$ cat config.mk
export PLATFORM = asap7
export DESIGN_NAME = water_level_matrix_scanner
export DESIGN_NICKNAME = d
export VERILOG_FILES = /design/src/rtl/water_level_matrix_scanner.sv
export SDC_FILE = /design/constraint.sdc
export NUM_CORES = 1
export LEC_CHECK = 0
export ABC_AREA = 1
export BUFFER_PORTS_ARGS = -buffer_cell BUFx2_ASAP7_75t_R
export CAP_MARGIN = 20
export CORE_ASPECT_RATIO = 1.75
export CORE_MARGIN = 1
export CORE_UTILIZATION = 35
export CORNER = BC
export CTS_CLUSTER_DIAMETER = 5
export DETAILED_ROUTE_END_ITERATION = 16
export GPL_ROUTABILITY_DRIVEN = 0
export PLACE_DENSITY = 0.54
export SLEW_MARGIN = 20
export SYNTH_ARGS = -nofsm -noshare
export SYNTH_HDL_FRONTEND = slang
export SYNTH_SLANG_ARGS = --single-unit
export TNS_END_PERCENT = 100
$ cat constraint.sdc
# times in ps, capacitances in fF
create_clock -name clock -period 480 [get_ports clock]
set_input_delay 96 -clock clock [delete_from_list [all_inputs] [get_ports clock]]
set_output_delay 96 -clock clock [all_outputs]
set_load 10 [all_outputs]
$ cat src/rtl/water_level_matrix_scanner.sv
// ============================================================================
// Module   : water_level_matrix_scanner
// Brief    : Latches a water level once per frame and column-scans a
//            ROWS x COLS LED matrix showing a tank: wall columns fully lit,
//            inner columns lit bottom-up in proportion to the level.
//            Optional macro WATER_LEVEL_CRITICAL_BLINK_EN blinks the water
//            and walls while the latched level is critical (0).
// Revision : 1.0 - initial release
// ============================================================================
`default_nettype none

module water_level_matrix_scanner #(
  parameter int ROWS         = 7,
  parameter int COLS         = 5,
  parameter int LEVEL_W      = 2,
  parameter int SCAN_DIV     = 1000,
  parameter int BLINK_FRAMES = 50,
  parameter bit ACTIVE_LOW   = 1'b0
) (
  input  logic               clock,
  input  logic               reset,
  input  logic               enable,
  input  logic [LEVEL_W-1:0] level,
  output logic [COLS-1:0]    col_sel,
  output logic [ROWS-1:0]    row_data,
  output logic               frame_start
);

  localparam int c_levels = 2 ** LEVEL_W;
  localparam int c_div_w  = (SCAN_DIV > 1) ? $clog2(SCAN_DIV) : 1;
  localparam int c_col_w  = $clog2(COLS);
  localparam int c_fill_w = $clog2(ROWS + 1);
  localparam int c_prod_w = LEVEL_W + c_fill_w;

  localparam logic [c_div_w-1:0]  c_div_last = c_div_w'(SCAN_DIV - 1);
  localparam logic [c_col_w-1:0]  c_col_last = c_col_w'(COLS - 1);
  localparam logic [COLS-1:0]     c_col_one  = {{(COLS-1){1'b0}}, 1'b1};
  localparam logic [COLS-1:0]     c_col_pol  = {COLS{ACTIVE_LOW}};
  localparam logic [ROWS-1:0]     c_row_pol  = {ROWS{ACTIVE_LOW}};
  localparam logic [c_prod_w-1:0] c_rows_p   = c_prod_w'(ROWS);
  localparam logic [c_prod_w-1:0] c_lvmax_p  = c_prod_w'(c_levels - 1);

  logic [c_div_w-1:0]  r_div_cnt;
  logic [c_col_w-1:0]  r_col_idx;
  logic [LEVEL_W-1:0]  r_level_q;
  logic [COLS-1:0]     r_col_sel;
  logic [ROWS-1:0]     r_row_data;
  logic                r_frame_start;

  logic                w_boundary;
  logic                w_div_wrap;
  logic [LEVEL_W-1:0]  w_level_next;
  logic [c_prod_w-1:0] w_prod;
  logic [c_fill_w-1:0] w_fill;
  logic [ROWS-1:0]     w_water;
  logic                w_is_wall;
  logic [COLS-1:0]     w_col_onehot;
  logic [ROWS-1:0]     w_rows;
  logic                w_hidden;

  // Frame position decode and the level the output stage must draw this cycle
  always_comb begin
    w_boundary   = enable && (r_div_cnt == '0) && (r_col_idx == '0);
    w_div_wrap   = (r_div_cnt == c_div_last);
    w_level_next = w_boundary ? level : r_level_q;
  end

  // Water height: fill = floor(level*ROWS/(LEVELS-1)), lit from the bottom row up
  always_comb begin
    w_prod = c_prod_w'(w_level_next) * c_rows_p;
    w_fill = c_fill_w'(w_prod / c_lvmax_p);
    w_water = '0;
    for (int i = 0; i < ROWS; i++) begin
      w_water[i] = (i >= (ROWS - int'(w_fill)));
    end
  end

  // Image for the column currently indexed (pins lag col_idx by one clock)
  always_comb begin
    w_col_onehot = c_col_one << r_col_idx;
    w_is_wall    = (r_col_idx == '0) || (r_col_idx == c_col_last);
    if (w_hidden) begin
      w_rows = '0;
    end else if (w_is_wall) begin
      w_rows = '1;
    end else begin
      w_rows = w_water;
    end
  end

`ifdef WATER_LEVEL_CRITICAL_BLINK_EN
  localparam int c_blink_w = (BLINK_FRAMES > 1) ? $clog2(BLINK_FRAMES) : 1;
  localparam logic [c_blink_w-1:0] c_blink_last = c_blink_w'(BLINK_FRAMES - 1);

  logic [c_blink_w-1:0] r_blink_cnt;
  logic                 r_blink_phase;
  logic                 r_frame_hidden;

  // A frame's visibility is fixed at its boundary from the phase before the count update
  always_comb begin
    w_hidden = w_boundary ? ((level == '0) && r_blink_phase) : r_frame_hidden;
  end

  // Blink counter: counts critical frames, toggles phase every BLINK_FRAMES of them
  always_ff @(posedge clock) begin
    if (reset) begin
      r_blink_cnt    <= '0;
      r_blink_phase  <= 1'b0;
      r_frame_hidden <= 1'b0;
    end else if (w_boundary) begin
      r_frame_hidden <= (level == '0) && r_blink_phase;
      if (level == '0) begin
        if (r_blink_cnt == c_blink_last) begin
          r_blink_cnt   <= '0;
          r_blink_phase <= ~r_blink_phase;
        end else begin
          r_blink_cnt <= r_blink_cnt + 1'b1;
        end
      end else begin
        r_blink_cnt   <= '0;
        r_blink_phase <= 1'b0;
      end
    end
  end
`else
  assign w_hidden = 1'b0;
`endif

  // Scan divider, column index, per-frame level latch and registered pin drivers
  always_ff @(posedge clock) begin
    if (reset) begin
      r_div_cnt     <= '0;
      r_col_idx     <= '0;
      r_level_q     <= '0;
      r_col_sel     <= c_col_pol;
      r_row_data    <= c_row_pol;
      r_frame_start <= 1'b0;
    end else if (!enable) begin
      r_div_cnt     <= '0;
      r_col_idx     <= '0;
      r_col_sel     <= c_col_pol;
      r_row_data    <= c_row_pol;
      r_frame_start <= 1'b0;
    end else begin
      r_frame_start <= w_boundary;
      r_level_q     <= w_level_next;
      if (w_div_wrap) begin
        r_div_cnt <= '0;
        r_col_idx <= (r_col_idx == c_col_last) ? '0 : r_col_idx + 1'b1;
      end else begin
        r_div_cnt <= r_div_cnt + 1'b1;
      end
      r_col_sel  <= w_col_onehot ^ c_col_pol;
      r_row_data <= w_rows ^ c_row_pol;
    end
  end

  assign col_sel     = r_col_sel;
  assign row_data    = r_row_data;
  assign frame_start = r_frame_start;

endmodule

`default_nettype wire
Yosys cells after proc, flatten, opt, wreduce, memory -nomap -nowiden

Index checks and enable logic that the tools add are counted.

Bits in registers: 28
Word-level logic and storage cells: 32

Reduce and logical (&&, ||, !) cells: 7
$lt $le $gt $ge: 7
Divide/modulo/power cells: 1
Shift operators: 1
Bitwise gates (word level): 1
Multipliers: 1
Add/subtract/negate cells: 3
Mux-type cells: 3
Equality and inequality tests: 2

Operators by type and width:

| operator              | count |
|---|---|
| $ge 4x4->1 const A    | 3 |
| $add 10x1->10 const B | 1 |
| $eq 10x10->1 const B  | 1 |
| $logic_not 10->1      | 1 |
| $ge 3x4->1 const A    | 2 |
| $mux 7                | 1 |
| $div 5x2->5 const B   | 1 |
| $mul 2x3->5 const B   | 1 |
| $shl 1x3->5 const A   | 1 |
| $ge 1x4->1 const A    | 1 |
| $ge 2x4->1 const A    | 1 |
| $sub 3x3->4 const A   | 1 |
| $add 3x1->3 const B   | 1 |
| $eq 3x3->1 const B    | 1 |
| $logic_not 3->1       | 1 |
| $mux 3                | 1 |
| $reduce_or 3->1       | 1 |
| $logic_and 1x1->1     | 2 |
| $mux 2                | 1 |
| $reduce_or 2->1       | 1 |
| $logic_or 1x1->1      | 1 |
| $not 1->1             | 1 |

Logic depth before layout (Yosys ltp)

Gate-level depths: netlist of run 1.

Depth in word-level cells: 9
Depth in mapped cells: 8

Worst setup path after synthesis of run 1

No wires, ideal clock.

Path type: flip-flop to output port
From: reg row_data[2] (netlist name)
To: out row_data[1]
Stages on the path, launching flop included: 3
Data required time: 384.0 ps
Path buffers: 1
Data arrival time: 102.2 ps
Path slack: 281.8 ps
Path through: DFFHQNx1 INVx1 BUFx2

RTL lines:

| item      | line | RTL |
|---|---|---|
| to (decl) | 25   | `output logic [ROWS-1:0] row_data,` |

==> reports/qor.csv, run 1 <==
metric;value;unit
outcome;finished clean;
drt pass-1 iters;2;
Antenna Nets Post-Route;0;
cts bufs inserted;3;
WL/cell;1.21;µm
f_max;4770;MHz
# DRC;0;
yosys warns;1;
Setup WS pre-CTS;264;ps
Max IR drop VDD;0.00234;V
ys flop type;DFFHQNx1;
worst hold path class;reg2reg;
final wirelength;285;µm
Worst Tran Pin Value;69.5;ps
relative slew slack;78.3;%
first-pass GRT wire length;493;µm
Detailed Place HPWL;239;µm
required time worst endpoint;384;ps
Die X;7.46;µm
Clock Skew;3.09;ps
Ports;18;
DR WL M3;162;µm
largest net degree at the start of global routing;14;
vias in the first global route;1121;
drt via density;4.66;
critical path type;reg2out;
ant diodes;0;
Async S/R FF share, synth;0;%
TNS Setup;0;ps
clk buf depth;2;
port bufs;17;
crit-path max FO;3;
RSZ-0062 raised after global routing;false;
Total GRT Usage;4.33;%
# Post-CTS Setup Buffers;0;
WL M2;99;µm
htree depth;1;
Post-Syn Area per Cell;0.122;µm²
CTS tree;built;
PwrDens;6210;nW/µm²
worst setup path start;row_data[2];
WHS Path Cells;1;
Crit Reg-Reg Startpoint;r_div_cnt[0];
Initial Utilization;35.7;%
R2R depth;6;
Post-Syn Instances;149;
mapped cell area;18.2;µm²
Vias;1096;
drt initial violations;19;
Clock Latency Late Sink;37;ps
die area;86.1;µm²
# nets final;171;
fin crit share;43.6;%
CP arrival;113;ps
count of different cell masters after synthesis;23;
most common cell after layout, fill and taps aside;NOR2x1;
Synth Net Count;154;
M4 WL post-DR;17;µm
number of clock sinks;24;
root buf cell;BUFx2;
final hold violations;0;
maxcap violations;0;
Rows;35;
crit path launch type;flip-flop;
P_leak;11.9;nW
Hold Buf Count CTS;0;
share of cells above drive strength 1;24.2;%
post-route setup slack;271;ps
CP endpoint kind;output pin;
largest cells by area after synthesis;DFFHQNx1 38%, NOR2x1 12%, NAND2x1 10%, INVx1 6.0%, NOR3x1 5.3%;
Final Slew Violations;0;
Setup-failing EPs final;0;
area grow syn2layout;17.4;%
cell taking the most area after synthesis;DFFHQNx1;
clock-pin slew on the worst setup and hold paths;30;ps
Vert. Die Dim;11.6;µm
min Tclk post-route;209;ps
Hold Startpoint;r_col_idx[1];
grt ovf;0;
post-synthesis sequential area ratio;38.4;%
core area;51.0;µm²
#FFs+latches synth;24;
CTS resizes;0;
commonest non-fill, non-tap cells in the layout;26 x NOR2x1, 25 x INVx1, 24 x DFFHQNx1;
top cell type's share of synthesized area;38.4;%
## state kept, by name (all words and copies together) (netlist names)
register / flops
r_level_q: 2
r_col_idx: 3
row_data: 3
frame_start: 1
r_div_cnt: 10
col_sel: 5
## power by group
part	internal (mW)	switching (mW)	total (mW)	leakage, nW
logic	0.00545	0.0132	0.0186	7.76
registers	0.0764	0.000788	0.0772	3.92
clock network	0.0136	0.0235	0.0370	0.217
total	0.0954	0.0375	0.133	11.9
## per-layer routing
metal,vias to the layer above,part of all wire (%),track usage (%)
M1,484,-,-
M4,8,6.0,1.59
M7,-,0,0
M5,0,2.1,1.36
M6,0,0,0
M2,575,35,7.96
M3,29,57,9.94
## cells in the mapped netlist (all sizes together), types with 3 or more instances
library cell / instances
DFFHQN: 24
NOR3: 6
AOI21: 4
OAI21: 7
AND3: 6
XOR2: 3
INV: 28
BUF: 5
AND2: 6
NOR2: 26
NAND2: 22
AND4: 3
## final timing paths
check / end / slack [ps]
max: row_data[1] / 271
min reg2reg: col_sel[1] / 49
max reg2reg: r_div_cnt[7] / 303
min: col_sel[1] / 49
## cell families (layout without fill, tap and decap cells)
family	count (synthesis)	in the layout	share of synthesized area (%)
buf+inv	33	49	9.43
compound gates	15	15	9.27
simple gates	72	72	38.5
xor+xnor	5	5	4.40
flops	24	24	38.4
## metrics by stage
step	power [mW]	hold WS (ps)	utilization, %	area [µm²]	cells
after CTS	0.134	48.3	42.0	21.4	235
after global placement	0.0990	46.6	41.3	21.1	231
after floorplan	0.0960	45.1	-	18.2	149
after detailed placement	0.0990	47.2	41.3	21.1	231
final	0.133	48.5	42.0	21.4	235
after global routing	0.136	49.9	42.0	21.4	235
## worst max-delay path: stages, from the launching register on
cell	delay (ps)
DFFHQNx1	39
INVx1	11
BUFx2	27
## layout make-up
cell class / count / area (µm²)
flip-flops and latches: 24 / 7.00
well taps: 70 / 2.04
inverters: 28 / 1.28
fillers: 268 / 29.6
repair buffers: 17 / 1.24
clock buffers: 4 / 0.335
multi-input cells: 92 / 9.52
No activity file was read; power rests on OpenSTA's default activity.
==> run 2, diff against run 1 <==
==> constraint.sdc (replaced) <==
# times in ps, capacitances in fF
create_clock -name clock -period 202 [get_ports clock]
set_input_delay 40.4 -clock clock [delete_from_list [all_inputs] [get_ports clock]]
set_output_delay 40.4 -clock clock [all_outputs]
set_load 10 [all_outputs]
==> reports/qor.csv, run 2 (same netlist as run 1, synthesis figures left out) <==
metric;value;unit
most common cell after layout, fill and taps aside;NOR2x1;
Clock Latency Late Sink;37;ps
R2R Setup Slk;27;ps
# DRC;0;
Crit Reg-Reg Startpoint;r_div_cnt[0];
PwrDens;14500;nW/µm²
WHS Path Cells;2;
Final Instance Area;21.4;µm²
final hold violations;0;
commonest non-fill, non-tap cells in the layout;26 x NOR2x1, 25 x INVx1, 24 x DFFHQNx1;
Rows;35;
port bufs;17;
Top reg by flops;r_div_cnt;
Hold Buf Count CTS;0;
Vert. Die Dim;11.6;µm
number of clock sinks;24;
Slowest-stage cell, CP;DFFHQNx1;
drt pass-1 iters;2;
Cell Chain, Critical Path;NOR2x1 > NAND3x1 > NOR2x1 > NAND2x1 > XNOR2x2 > NOR2x1;
Setup-failing EPs final;0;
root buf cell;BUFx2;
dpl cells;231;
Worst Tran Pin Value;72.9;ps
ant diodes;0;
die area;86.1;µm²
CP endpoint kind;flip-flop;
CTS resizes;0;
Ports;18;
P_leak;11.9;nW
Vias;1100;
Detailed Place HPWL;240;µm
# nets final;171;
Post-Route Utilization;41.9;%
Non-Filler Instances;235;
Hold Startpoint;reset;
fin crit share;86.5;%
relative slew slack;77.2;%
outcome;finished clean;
critical path type;reg2reg;
largest net degree at the start of global routing;15;
crit-path max FO;4;
Initial Utilization;35.7;%
crit path launch type;flip-flop;
Final Slew Violations;0;
Clock Skew;3.32;ps
Largest register FFs;10;
CP arrival;202;ps
cts bufs inserted;3;
f_max;5720;MHz
Post-DP Area;21.1;µm²
htree depth;1;
clk buf depth;2;
first-pass GRT wire length;484;µm
CP dominant cell by count;NOR2x1;
TNS Setup;0;ps
Antenna Nets Post-Route;0;
Die X;7.46;µm
RSZ-0062 raised after global routing;false;
WL/cell;1.20;µm
area grow syn2layout;17.2;%
# Post-CTS Setup Buffers;0;
final hold slack;11.8;ps
drt initial violations;17;
grt ovf;0;
drt via density;4.68;
clock-pin slew on the worst setup and hold paths;31;ps
CP max stage delay;49;ps
share of cells above drive strength 1;24.2;%
min Tclk post-route;175;ps
CTS tree;built;
core area;51.0;µm²
R2R depth;6;
required time worst endpoint;229;ps
vias in the first global route;1107;
Max IR drop VDD;0.00738;V
maxcap violations;0;
worst hold path class;in2reg;
Total GRT Usage;4.35;%
worst hold endpoint;r_level_q[0];
final wirelength;281;µm
Reg2Reg Capture Point;r_div_cnt[7];
run 2: metal layers:
layer	up-vias	wire [µm]	GRT usage (%)
M6	0	0	0
M5	0	6	1.55
M1	484	-	-
M4	6	16	1.40
M7	-	0	0
M3	38	156	9.84
M2	572	102	8.18
run 2: worst max-delay path: cells and delay by family, from the launching register on:
kind                      cells  cell delay (ps)
and+or+nand+nor               5               89
DFF                           1               49
xor gates and xnor gates      1               26
run 2: power breakdown:
group	internal, mW	total, mW	switching [mW]
logic	0.0129	0.0446	0.0316
clock network	0.0233	0.0811	0.0578
registers	0.182	0.183	0.00188
total	0.218	0.309	0.0913
run 2: area by class of cell:
cell class,instances,area (µm²)
clock buffers,3,0.219
clock inverters,1,0.0729
fillers,270,29.7
inverters,28,1.28
multi-input cells,92,9.52
flip-flops and latches,24,7.00
well taps,70,2.04
repair buffers,17,1.24
run 2: worst max-delay path by stage:
| stage | cells after the start | slack, ps | end | startpoint |
|---|---|---|---|---|
| CTS | 6 | 26 | r_div_cnt[7] | r_div_cnt[0] |
| floorplan | 6 | 38 | r_div_cnt[7] | r_div_cnt[0] |
| global route | 6 | 20 | r_div_cnt[7] | r_div_cnt[0] |
| finish | 6 | 27 | r_div_cnt[7] | r_div_cnt[0] |
| global placement | 6 | 32 | r_div_cnt[7] | r_div_cnt[0] |
| detailed placement | 6 | 30 | r_div_cnt[7] | r_div_cnt[0] |
run 2: through the flow:
step / total power [mW] / worst slack, ps
final: 0.309 / 27.2
after global routing: 0.318 / 20.4
after CTS: 0.311 / 26.1
after detailed placement: 0.235 / 30.3
after global placement: 0.235 / 32.2
after floorplan: 0.228 / 37.7
==> run 3, diff against run 2 <==
--- a/config.mk
+++ b/config.mk
@@ -8,6 +8,8 @@
 export ABC_AREA = 1
 export BUFFER_PORTS_ARGS = -buffer_cell BUFx2_ASAP7_75t_R
 export CAP_MARGIN = 20
+export CELL_PAD_IN_SITES_DETAIL_PLACEMENT = 0
+export CELL_PAD_IN_SITES_GLOBAL_PLACEMENT = 1
 export CORE_ASPECT_RATIO = 1.75
 export CORE_MARGIN = 1
 export CORE_UTILIZATION = 35
@@ -15,7 +17,7 @@
 export CTS_CLUSTER_DIAMETER = 5
 export DETAILED_ROUTE_END_ITERATION = 16
 export GPL_ROUTABILITY_DRIVEN = 0
-export PLACE_DENSITY = 0.54
+export PLACE_DENSITY = 0.65
 export SLEW_MARGIN = 20
 export SYNTH_ARGS = -nofsm -noshare
 export SYNTH_HDL_FRONTEND = slang
==> reports/qor.csv, run 3 (same netlist as run 1, synthesis figures left out) <==
metric;value;unit
# fillers;272;
final wirelength;284;µm
Detailed Place HPWL;238;µm
Vias;1097;
commonest non-fill, non-tap cells in the layout;26 x NOR2x1, 25 x INVx1, 24 x DFFHQNx1;
share of cells above drive strength 1;24.2;%
die area;86.1;µm²
relative slew slack;78.1;%
Die X;7.46;µm
number of clock sinks;24;
crit path launch type;flip-flop;
final hold violations;0;
drt initial violations;26;
Clock Latency Late Sink;38;ps
Rows;35;
Worst Tran Pin Value;70.0;ps
port bufs;17;
vias in the first global route;1164;
crit-path max FO;4;
core area;51.0;µm²
fin crit share;87.5;%
most common cell after layout, fill and taps aside;NOR2x1;
largest net degree at the start of global routing;15;
Vert. Die Dim;11.6;µm
Setup-failing EPs final;0;
CP endpoint kind;flip-flop;
# nets final;171;
TNS Setup;0;ps
Largest register FFs;10;
P_leak;11.9;nW
Max IR drop VDD;0.00595;V
Initial Utilization;35.7;%
WL M2;103;µm
Post-DP Area;21.1;µm²
first-pass GRT wire length;486;µm
# DRC;0;
clock-pin slew on the worst setup and hold paths;33;ps
Ports;18;
Hold Buf Count CTS;0;
worst hold path class;in2reg;
min Tclk post-route;177;ps
CTS resizes;0;
Final Slew Violations;0;
Multi-input gate area;9.52;µm²
f_max;5650;MHz
required time worst endpoint;228;ps
RSZ-0062 raised after global routing;false;
grt ovf;0;
WL/cell;1.21;µm
htree depth;1;
Total GRT Usage;4.29;%
Final Instance Area;21.4;µm²
Clock Skew;4.36;ps
clk buf depth;2;
M4 WL post-DR;11;µm
Antenna Nets Post-Route;0;
outcome;finished clean;
ant diodes;0;
post-route setup slack;25.2;ps
CTS tree;built;
drt via density;4.67;
maxcap violations;0;
cts bufs inserted;3;
critical path type;reg2reg;
# Post-CTS Setup Buffers;0;
Pwr Total;0.309;mW
PwrDens;14400;nW/µm²
root buf cell;BUFx2;
final hold slack;12.8;ps
register area;7.00;µm²
area grow syn2layout;17.2;%
Setup WS pre-CTS;29.8;ps
CP arrival;203;ps
DR WL M3;163;µm
drt pass-1 iters;2;
Top reg by flops;r_div_cnt;
## run 3: layout make-up
type	instances	area share (%)
multi-input combinational	92	44.5
sequential	24	32.7
tap	70	9.55
inverter	28	6.00
timing repair buffer	17	5.80
clock buffer	3	1.02
clock inverter	1	0.341
## run 3: final timing paths
kind	cells after the start	startpoint	slack [ps]	to
worst max register to register	6	r_div_cnt[0]	25	r_div_cnt[7]
worst max-delay path	6	r_div_cnt[0]	25	r_div_cnt[7]
worst min register to register	1	r_col_idx[1]	49	col_sel[1]
worst min-delay path	2	reset	13	r_level_q[0]
## run 3: worst max-delay path, stage by stage (launching register included)
cell and delay, ps:
DFFHQNx1 49, NOR2x1 21, NAND3x1 26, NOR2x1 22, NAND2x1 13, XNOR2x2 26
NOR2x1 7
## run 3: where the power goes
group	internal (mW)	switching (mW)
Clock	0.0233	0.0573
Sequential	0.182	0.00185
Combinational	0.0129	0.0316
## run 3: stage by stage
step | cells | util, %
after floorplan | 149 | -
after global placement | 231 | 41.3
after detailed placement | 231 | 41.3
after CTS | 235 | 41.9
after global routing | 235 | 41.9
final | 235 | 41.9
## run 3: per-layer routing
metal / share of wire [%] / vias to the layer above / global-route usage [%]
M1: - / 484 / -
M2: 36 / 581 / 7.97
M3: 57 / 28 / 10.2
M4: 3.9 / 4 / 0.888
M5: 1.8 / 0 / 1.45
M6: 0 / 0 / 0
M7: 0 / - / 0
